<file path="config.mk">
export PLATFORM = ihp-sg13g2
export DESIGN_NAME = multicycle_controller
export DESIGN_NICKNAME = d
export VERILOG_FILES = /design/src/rtl/multicycle_controller.sv
export SDC_FILE = /design/constraint.sdc
export NUM_CORES = 1
export LEC_CHECK = 0
export BUFFER_PORTS_ARGS = -buffer_cell sg13g2_buf_2
export CAP_MARGIN = 30
export CORE_ASPECT_RATIO = 0.9
export CORE_UTILIZATION = 53
export CTS_BUF_LIST = sg13g2_buf_8
export CTS_CLUSTER_DIAMETER = 40
export DETAILED_ROUTE_END_ITERATION = 16
export GPL_TIMING_DRIVEN = 0
export PLACE_DENSITY = 0.8
export SYNTH_ARGS = -nofsm -noshare
export SYNTH_HDL_FRONTEND = slang
export SYNTH_SLANG_ARGS = --single-unit
</file>
<file path="constraint.sdc">
create_clock -name clk -period 3.1 [get_ports clk]
set_input_delay 0.62 -clock clk [delete_from_list [all_inputs] [get_ports clk]]
set_output_delay 0.62 -clock clk [all_outputs]
set_load 0.02 [all_outputs]
</file>
<file path="src/rtl/multicycle_controller.sv">
// Multi-cycle control FSM for processor_datapath.
// Sequences FETCH/DECODE/EXEC/MEM/WB and drives the datapath selects and the
// PC/IR enables. It also runs the req/ready handshake with data memory, traps
// on illegal opcodes and memory timeouts, and counts retired instructions.
// Outputs are decoded combinationally from the state register and the
// opcode/funct fields latched in DECODE, and are forced low while rst is low.
module multicycle_controller #(
  parameter int unsigned MEM_TIMEOUT = 15,
  parameter int unsigned CNT_W       = 32
) (
  input  logic             clk,
  input  logic             rst,
  input  logic [6:0]       inst_control,
  input  logic [9:0]       inst_alu,
  input  logic             zero_flag,
  input  logic             mem_ready,
  output logic             regw,
  output logic             sel,
  output logic             alu_src,
  output logic [3:0]       alu_op,
  output logic             sel2,
  output logic             pc_en,
  output logic             ir_en,
  output logic             mem_rd,
  output logic             mem_wr,
  output logic [2:0]       state_o,
  output logic             fault,
  output logic [CNT_W-1:0] instret
);

  localparam int unsigned WAIT_W = $clog2(MEM_TIMEOUT + 1);
  localparam logic [WAIT_W-1:0] WAIT_LAST = WAIT_W'(MEM_TIMEOUT - 1);

  localparam logic [6:0] OP_R  = 7'b0110011;
  localparam logic [6:0] OP_I  = 7'b0010011;
  localparam logic [6:0] OP_LD = 7'b0000011;
  localparam logic [6:0] OP_ST = 7'b0100011;
  localparam logic [6:0] OP_BR = 7'b1100011;

  localparam logic [3:0] ALU_AND = 4'b0000;
  localparam logic [3:0] ALU_OR  = 4'b0001;
  localparam logic [3:0] ALU_ADD = 4'b0010;
  localparam logic [3:0] ALU_XOR = 4'b0011;
  localparam logic [3:0] ALU_SLL = 4'b0100;
  localparam logic [3:0] ALU_SRL = 4'b0101;
  localparam logic [3:0] ALU_SUB = 4'b0110;
  localparam logic [3:0] ALU_SRA = 4'b0111;
  localparam logic [3:0] ALU_SLT = 4'b1000;

  typedef enum logic [2:0] {
    S_FETCH  = 3'd0,
    S_DECODE = 3'd1,
    S_EXEC   = 3'd2,
    S_MEM    = 3'd3,
    S_WB     = 3'd4,
    S_FAULT  = 3'd7
  } state_t;

  typedef enum logic [2:0] {
    C_NONE = 3'd0,
    C_R    = 3'd1,
    C_I    = 3'd2,
    C_LD   = 3'd3,
    C_ST   = 3'd4,
    C_BR   = 3'd5
  } iclass_t;

  // Map a 7-bit opcode onto the instruction classes this controller sequences.
  function automatic iclass_t classify(input logic [6:0] opc);
    iclass_t cls;
    case (opc)
      OP_R:    cls = C_R;
      OP_I:    cls = C_I;
      OP_LD:   cls = C_LD;
      OP_ST:   cls = C_ST;
      OP_BR:   cls = C_BR;
      default: cls = C_NONE;
    endcase
    return cls;
  endfunction

  // Legality check done in DECODE on the live instruction fields.
  function automatic logic is_legal(input logic [6:0] opc, input logic [2:0] f3);
    logic ok;
    case (classify(opc))
      C_R, C_I:   ok = (f3 != 3'b011);
      C_LD, C_ST: ok = 1'b1;
      C_BR:       ok = (f3 == 3'b000) || (f3 == 3'b001);
      default:    ok = 1'b0;
    endcase
    return ok;
  endfunction

  // ALU operation for a latched instruction; funct7[5] picks SUB (R only) and SRA.
  function automatic logic [3:0] decode_alu_op(input iclass_t cls, input logic [2:0] f3,
                                               input logic f7b5);
    logic [3:0] op;
    op = ALU_ADD;
    case (cls)
      C_LD, C_ST: op = ALU_ADD;
      C_BR:       op = ALU_SUB;
      C_R, C_I: begin
        case (f3)
          3'b000:  op = (cls == C_R && f7b5) ? ALU_SUB : ALU_ADD;
          3'b111:  op = ALU_AND;
          3'b110:  op = ALU_OR;
          3'b100:  op = ALU_XOR;
          3'b001:  op = ALU_SLL;
          3'b101:  op = f7b5 ? ALU_SRA : ALU_SRL;
          3'b010:  op = ALU_SLT;
          default: op = ALU_ADD;
        endcase
      end
      default:    op = ALU_ADD;
    endcase
    return op;
  endfunction

  state_t             r_state;
  state_t             w_next;
  logic [6:0]         r_opc;
  logic [9:0]         r_alu;
  logic [WAIT_W-1:0]  r_wait;
  logic [CNT_W-1:0]   r_instret;

  iclass_t            w_cls;
  logic [2:0]         w_f3;
  logic               w_f7b5;
  logic [3:0]         w_alu_op_dec;
  logic               w_imm;
  logic               w_taken;
  logic               w_unused_alu;

  logic               w_regw;
  logic               w_sel;
  logic               w_alu_src;
  logic [3:0]         w_alu_op;
  logic               w_sel2;
  logic               w_pc_en;
  logic               w_ir_en;
  logic               w_mem_rd;
  logic               w_mem_wr;
  logic               w_fault;

  assign w_cls        = classify(r_opc);
  assign w_f3         = r_alu[2:0];
  assign w_f7b5       = r_alu[8];
  assign w_alu_op_dec = decode_alu_op(w_cls, w_f3, w_f7b5);
  assign w_imm        = (w_cls == C_I) || (w_cls == C_LD) || (w_cls == C_ST);
  assign w_taken      = ((w_f3 == 3'b000) && zero_flag) || ((w_f3 == 3'b001) && !zero_flag);
  assign w_unused_alu = ^{r_alu[9], r_alu[7:3]};

  // State register.
  always_ff @(posedge clk or negedge rst) begin
    if (!rst) begin
      r_state <= S_FETCH;
    end else begin
      r_state <= w_next;
    end
  end

  // Capture opcode and {funct7,funct3} while the IR holds the new instruction.
  always_ff @(posedge clk or negedge rst) begin
    if (!rst) begin
      r_opc <= 7'd0;
      r_alu <= 10'd0;
    end else if (r_state == S_DECODE) begin
      r_opc <= inst_control;
      r_alu <= inst_alu;
    end
  end

  // Memory wait counter: counts MEM cycles without ready, zero outside MEM.
  always_ff @(posedge clk or negedge rst) begin
    if (!rst) begin
      r_wait <= '0;
    end else if (r_state != S_MEM) begin
      r_wait <= '0;
    end else if (!mem_ready) begin
      r_wait <= r_wait + WAIT_W'(1);
    end
  end

  // Retired-instruction counter, one count per PC load.
  always_ff @(posedge clk or negedge rst) begin
    if (!rst) begin
      r_instret <= '0;
    end else if (w_pc_en) begin
      r_instret <= r_instret + CNT_W'(1);
    end
  end

  // Next-state and per-state control decode.
  always_comb begin
    w_next    = r_state;
    w_regw    = 1'b0;
    w_sel     = 1'b0;
    w_alu_src = 1'b0;
    w_alu_op  = 4'b0000;
    w_sel2    = 1'b0;
    w_pc_en   = 1'b0;
    w_ir_en   = 1'b0;
    w_mem_rd  = 1'b0;
    w_mem_wr  = 1'b0;
    w_fault   = 1'b0;
    case (r_state)
      S_FETCH: begin
        w_ir_en = 1'b1;
        w_next  = S_DECODE;
      end
      S_DECODE: begin
        w_next = is_legal(inst_control, inst_alu[2:0]) ? S_EXEC : S_FAULT;
      end
      S_EXEC: begin
        w_alu_src = w_imm;
        w_alu_op  = w_alu_op_dec;
        case (w_cls)
          C_R, C_I:   w_next = S_WB;
          C_LD, C_ST: w_next = S_MEM;
          C_BR: begin
            w_pc_en = 1'b1;
            w_sel   = w_taken;
            w_next  = S_FETCH;
          end
          default:    w_next = S_FAULT;
        endcase
      end
      S_MEM: begin
        w_alu_src = w_imm;
        w_alu_op  = w_alu_op_dec;
        w_mem_rd  = (w_cls == C_LD);
        w_mem_wr  = (w_cls == C_ST);
        if ((w_cls != C_LD) && (w_cls != C_ST)) begin
          w_next = S_FAULT;
        end else if (mem_ready) begin
          if (w_cls == C_ST) begin
            w_pc_en = 1'b1;
            w_next  = S_FETCH;
          end else begin
            w_next  = S_WB;
          end
        end else if (r_wait == WAIT_LAST) begin
          w_next = S_FAULT;
        end
      end
      S_WB: begin
        w_alu_src = w_imm;
        w_alu_op  = w_alu_op_dec;
        w_regw    = 1'b1;
        w_pc_en   = 1'b1;
        w_sel2    = (w_cls == C_LD);
        w_next    = S_FETCH;
      end
      S_FAULT: begin
        w_fault = 1'b1;
        w_next  = S_FAULT;
      end
      default: begin
        w_next = S_FAULT;
      end
    endcase
  end

  // Drive ports; everything reads zero while rst is held low.
  always_comb begin
    regw    = rst & w_regw;
    sel     = rst & w_sel;
    alu_src = rst & w_alu_src;
    alu_op  = rst ? w_alu_op : 4'b0000;
    sel2    = rst & w_sel2;
    pc_en   = rst & w_pc_en;
    ir_en   = rst & w_ir_en;
    mem_rd  = rst & w_mem_rd;
    mem_wr  = rst & w_mem_wr;
    fault   = rst & w_fault;
    state_o = r_state;
    instret = r_instret;
  end

endmodule

</file>
==> flow_metrics.tcl, run 1 <==
set metrics [dict create \
    min_to "instret[31]" \
    maxCapViolCount 0 \
    rsz0062_at_grt "no" \
    drtPass1Iterations 4 \
    metal4_length_um 81 \
    syn_inst 262 \
    multi_input_area_um2 2130 \
    cp_max_fo 8 \
    clock_latency_ns 0.17 \
    syn_area_per_cell_um2 18.2 \
    cts_setup_buffers 0 \
    diodes 0 \
    fin_nets 372 \
    postCtsHoldBufs 0 \
    htree_levels 3 \
    hold_viol 0 \
    grt_max_degree 9 \
    worst_slew_pin_slew_ns 0.264 \
    fin_crit_sh 0.718 \
    grt_pass1_wl_um 13600 \
    ir_drop_v 0.00289 \
    p_leak_nw 215 \
    clk_pin_slew_ns 0.03 \
    synth_most_common_cell "dfrbpq_1" \
    io_pins 69 \
    cp.arrival_ns 1.61 \
    fillers 438 \
    clockBufferDepth 2 \
    antenna_found_initial 0 \
    top_layer "Metal4" \
    cts_tree "done" \
    r2r_slack_ns 1.59 \
    wl_metal2_um 4260 \
    wl_per_cell_um 23.8 \
    taps 0 \
    fin_cells 355 \
    period_minus_slack_ns 2.23 \
    cts_sinks 50 \
    cts_buffers 9 \
    dp.cells 340 \
    fmax_ghz 0.449 \
    ff_latch_area_um2 2450 \
    grtUsageTotal 0.0714 \
    viasPerCell 6.01 \
    ctsResizeCount 0 \
    yosysTopAreaCell "dfrbpq_1" \
    drt-total-wl_um 8460 \
    timing.rr.start "state_o[2]" \
    core-area_um2 8640 \
    netlist_area_um2 4760 \
    dpl.hpwl_um 6740 \
    r2r-end "instret[17]" \
    ys.flop_type "dfrbpq_1" \
    place_congestion 0.542 \
    min_path_type "reg -> reg" \
    start_util 0.551 \
    startpoint_type "input pin" \
    portBuffers 62 \
    drv_slew 0 \
    tns_ns 0 \
    synth_area_leaders "dfrbpq_1 51%, xnor2_1 5.8%, xor2_1 5.2%" \
    drt_iter0_markers 113 \
    drc_errors 0 \
    synth_fp_nets 283 \
    grt.overflow.total 0 \
    synth_warnings 1 \
    drive_gt1_frac 0.245 \
    endpoint_kind "output pin" \
    critPathKind "in -> out" \
    drv_fanout 0 \
    powerDensity_nw_per_um2 224 \
    fin_ws_ns 0.874 \
    synth.top_cells.by_count "50 x dfrbpq_1, 23 x nand2_1, 19 x nor2_1, 19 x nor3_1, 19 x xnor2_1" \
    min_from "instret[31]" \
    die_w_um 135 \
    outcome "complete, no violations" \
    die_area_um2 16800 \
    num_rows 23 \
    finalSetupViolations 0 \
    seq_area_frac_synth 0.515 \
    ant_nets 0 \
    dr_wl_metal3_um 4120 \
    cts_root_buf "buf_8" \
    holdPathStages 1 \
    vias 2133 \
    critPathRequiredTime_ns 2.48 \
    slew_headroom 0.895 \
    synthDistinctLibCells 32 \
    yosysTopAreaCellShare 0.515 \
    reg2regPathDepth 8 \
    skew_ns 0.00238 \
    syn2layout_area_growth_pct 19.4 \
    die_h_um 125 \
    place_ws_ns 0.879 \
    ys_ff_latch 50 \
    grt_pass1_vias 2261 \
]
==> metrics by stage <==
stage	hold slack [ns]	power, mW	instance area (um2)	util
after CTS	0.276	1.28	5680	0.658
after floorplan	0.290	0.878	4760	-
after global placement	0.267	0.897	5320	0.616
after global routing	0.289	1.31	5680	0.658
after detailed placement	0.269	0.900	5440	0.629
final	0.276	1.27	5680	0.658
==> worst max-delay path: stages <==
cell	delay, ns
buf_2	0.07
buf_1	0.12
buf_1	0.21
nand2b_1	0.14
nor4_1	0.13
nand2_1	0.08
nor3_1	0.09
buf_2	0.13
==> state kept, by name, summed over array words and instances, names as in the netlist <==
signal and count:
instret 32, r_opc 7, state_o 3, r_wait 4
r_alu 4
==> cell usage in the layout, fill, tap and decap left out <==
master,netlist,routed
or3_2,1,1
and3_1,4,4
xnor2_1,19,19
buf_1,3,19
or2_1,2,2
nand3_1,9,9
nand2b_1,6,6
dfrbpq_1,50,50
nor4_1,8,8
o21ai_1,6,6
mux2_1,12,12
and4_1,4,4
nor3_2,3,3
nor2_2,1,1
nand4_1,12,12
a21oi_1,6,6
a221oi_1,2,2
a21oi_2,1,1
nor2_1,19,19
nor3_1,19,19
buf_8,1,10
and2_1,4,4
xor2_1,17,17
inv_1,14,20
a21o_1,1,1
and4_2,1,1
buf_4,4,4
nor4_2,3,3
nand2_1,23,23
nor2b_2,1,1
buf_2,0,62
nor2b_1,4,4
nand3b_1,2,2
==> where the power goes <==
| part | switching, mW | internal, mW |
|---|---|---|
| logic | 0.0206 | 0.0153 |
| registers | 0.00515 | 0.852 |
| clock network | 0.160 | 0.219 |
| total | 0.186 | 1.09 |
==> worst max path at each step <==
stage	from	to	slack [ns]
3_3_place_gp	rst	sel	0.62
2_1_floorplan	rst	sel2	1.29
6_report	rst	sel	0.87
4_1_cts	rst	sel	0.87
5_1_grt	rst	sel	0.73
3_5_place_dp	rst	sel	0.88
==> cell type report <==
class	instances	area share
Buffer	8	0.0182
Timing Repair Buffer	78	0.119
Inverter	14	0.0134
Sequential cell	50	0.431
Clock buffer	9	0.0374
Clock inverter	6	0.00575
Multi-Input combinational cell	190	0.375
==> layer usage <==
metal   track usage  vias up
Metal5            0        -
Metal4            0        0
Metal3        0.123       22
Metal2        0.167      978
Metal1            -     1133
==> cell families after synthesis <==
| kind of cell | after synthesis | share of synthesized area |
|---|---|---|
| xor+xnor | 36 | 0.110 |
| compound gates | 16 | 0.0347 |
| simple gates | 126 | 0.257 |
| flops | 50 | 0.515 |
| mux | 12 | 0.0457 |
| buf+inv | 22 | 0.0377 |
No activity file was read; power rests on OpenSTA's default activity.
==> run 2, diff against run 1 <==
--- a/config.mk
+++ b/config.mk
@@ -5,10 +5,11 @@
 export SDC_FILE = /design/constraint.sdc
 export NUM_CORES = 1
 export LEC_CHECK = 0
+export ABC_AREA = 1
 export BUFFER_PORTS_ARGS = -buffer_cell sg13g2_buf_2
 export CAP_MARGIN = 30
 export CORE_ASPECT_RATIO = 0.9
-export CORE_UTILIZATION = 53
+export CORE_UTILIZATION = 50
 export CTS_BUF_LIST = sg13g2_buf_8
 export CTS_CLUSTER_DIAMETER = 40
 export DETAILED_ROUTE_END_ITERATION = 16
==> constraint.sdc (replaced) <==
create_clock -name clk -period 2 [get_ports clk]
set_input_delay 0.4 -clock clk [delete_from_list [all_inputs] [get_ports clk]]
set_output_delay 0.4 -clock clk [all_outputs]
set_load 0.02 [all_outputs]
==> run 2 against run 1 <==
  * Sequential share of layout area rose by 1.4 points
  * First-iteration DRC count fell by 1.8%
  * Sequential power rose by 54%
  * Synthesized area fell by 4.0%
  * Count of clock-buffer cells in the layout did not move
  * Highest routed layer unchanged
==> flow_metrics.tcl, run 2 <==
set metrics [dict create \
    maxCapViolCount 0 \
    hold_viol 0 \
    p_leak_nw 230 \
    period_minus_slack_ns 1.81 \
    reg2regPathDepth 11 \
    finalSetupViolations 0 \
    grt.overflow.total 0 \
    dpl.hpwl_um 6870 \
    synth_warnings 1 \
    postCtsHoldBufs 0 \
    syn2layout_area_growth_pct 20.4 \
    grt_pass1_vias 2176 \
    switching_share 0.142 \
    tns_ns 0 \
    final_common_cell "buf_2" \
    drv_fanout 0 \
    clockBufferDepth 2 \
    metal4_length_um 195 \
    ys.flop_type "dfrbpq_1" \
    antenna_found_initial 0 \
    yosysTopAreaCell "dfrbpq_1" \
    drt-total-wl_um 8460 \
    netlist_area_um2 4570 \
    synth.top_cells.by_count "50 x dfrbpq_1, 49 x inv_1, 40 x nand2_1, 28 x nor2_1, 20 x a21oi_1" \
    seq_area_frac_synth 0.536 \
    cts_sinks 50 \
    clk_pin_slew_ns 0.03 \
    critPathBufInv 1 \
    portBuffers 62 \
    use_metal3 0.104 \
    synth_fp_nets 314 \
    synthDistinctLibCells 23 \
    wl_metal2_um 4770 \
    cp_top_family "simple AND/OR/NAND/NOR gates" \
    grt_pass1_wl_um 13400 \
    cts_tree "done" \
    p_switching_uw 276 \
    slew_headroom 0.895 \
    cts_root_buf "buf_8" \
    critPathRequiredTime_ns 2.05 \
    fin_nets 403 \
    grt_max_degree 9 \
    outcome "complete, no violations" \
    vias 2136 \
    yosysTopAreaCellShare 0.536 \
    synth_most_common_cell "dfrbpq_1" \
    worst_slew_pin_slew_ns 0.264 \
    syn_inst 293 \
    cts_buffers 9 \
    min_path_type "reg -> reg" \
    critPathKind "reg -> reg" \
    cp_max_fo 6 \
    drtPass1Iterations 5 \
    clock_latency_ns 0.17 \
    num_rows 23 \
    ant_nets 0 \
    p_int_mw 1.67 \
    cpPeakStageDelay_ns 0.23 \
    taps 0 \
    final_cell_mix "62 x buf_2, 55 x inv_1, 50 x dfrbpq_1, 40 x nand2_1, 27 x nor2_1" \
    ir_drop_v 0.00354 \
    drive_gt1_frac 0.215 \
    crit_cells 11 \
    pwr-share-seq 0.677 \
    io_pins 69 \
    busiest_layer "Metal2" \
    die_w_um 136 \
    startpoint_type "flip-flop" \
    viasPerCell 5.53 \
    die_area_um2 17100 \
    skew_ns 0.00341 \
    place_congestion 0.475 \
    cp_slowest_cell "dfrbpq_1" \
    holdPathStages 1 \
    cp.arrival_ns 1.86 \
    drt_iter0_markers 111 \
    drc_errors 0 \
    endpoint_kind "flip-flop" \
    htree_levels 3 \
    dr_wl_metal3_um 3490 \
    fin_cells 386 \
    clkPwrFrac 0.301 \
    die_h_um 126 \
    drv_slew 0 \
    power_mw 1.94 \
    diodes 0 \
    wl_per_cell_um 21.9 \
    rsz0062_at_grt "no" \
    syn_area_per_cell_um2 15.6 \
    path_cells "nand2_1 -> nor3_1 -> nand3_1 -> nand3_1 -> nand4_1 -> nor3_2 -> nand4_1 -> buf_4 -> nor2_2 -> nand2_1 -> xnor2_1" \
    gr-usage-metal4 0.00108 \
    dp.cells 367 \
    largest_register_ffs 32 \
    grt_use_metal2 0.183 \
    ys_ff_latch 50 \
    synth_area_leaders "dfrbpq_1 54%, nand2_1 6.4%, inv_1 5.8%" \
    start_util 0.524 \
    grtUsageTotal 0.0699 \
    powerDensity_nw_per_um2 353 \
    fmax_ghz 0.552 \
    core-area_um2 8720 \
    fin_crit_sh 0.905 \
    pwr-share-comb 0.022 \
]
[run 2: timing repair]
action | 4_1_cts | 5_1_grt
cloned | 0 | 0
pin swaps | 1 | 2
setup buffers | 2 | 2
resized for setup | 0 | 1
setup endpoints to repair | 5 | 9
[run 2: cells by family after synthesis]
kind of cell	after synthesis	synth area share
AOI/OAI and AO/OA	35	0.0718
xor gates and xnor gates	21	0.0667
buffers and inverters	52	0.0631
DFF	50	0.536
muxes	3	0.0119
and+or+nand+nor	132	0.251
[run 2: power by group through the flow]
stage | Clock (mW) | Combinational, mW | Sequential (mW)
finish | 0.585 | 0.0435 | 1.32
global route | 0.637 | 0.0484 | 1.32
CTS | 0.596 | 0.0438 | 1.32
detailed placement | 0 | 0.0435 | 1.33
global placement | 0 | 0.0377 | 1.33
floorplan | 0 | 0.0119 | 1.33
[run 2: area by class of cell]
class / instances / area [um2]
fill: 462 / 3220
sequential: 50 / 2450
multi-input combinational: 191 / 1840
timing repair buffer: 78 / 686
inverter: 50 / 274
clock buffer: 9 / 212
clock inverter: 6 / 32.7
buffer: 2 / 14.5
[run 2: worst paths after layout]
path	startpoint	to	slack (ns)
setup reg to reg	state_o[0]	instret[26]	0.19
hold / removal	instret[31]	instret[31]	0.28
max in group asynchronous	rst	instret[1]	1.17
hold reg to reg	instret[31]	instret[31]	0.28
setup / recovery	state_o[0]	instret[26]	0.19
min in group asynchronous	rst	instret[25]	0.68
[run 2: routing by layer]
metal / vias to the layer above / share of wire
Metal1: 1172 / -
Metal2: 924 / 0.56
Metal3: 40 / 0.41
Metal4: 0 / 0.023
Metal5: - / 0
[run 2: per-stage QoR]
stage               hold slack, ns   util  setup WS [ns]  area, um2
floorplan                    0.262      -          0.191       4570
global placement             0.272  0.589         -0.235       5130
detailed placement           0.274  0.599         -0.258       5220
CTS                          0.282  0.629          0.111       5490
global route                 0.296  0.631        0.00971       5500
finish                       0.277  0.631          0.190       5500
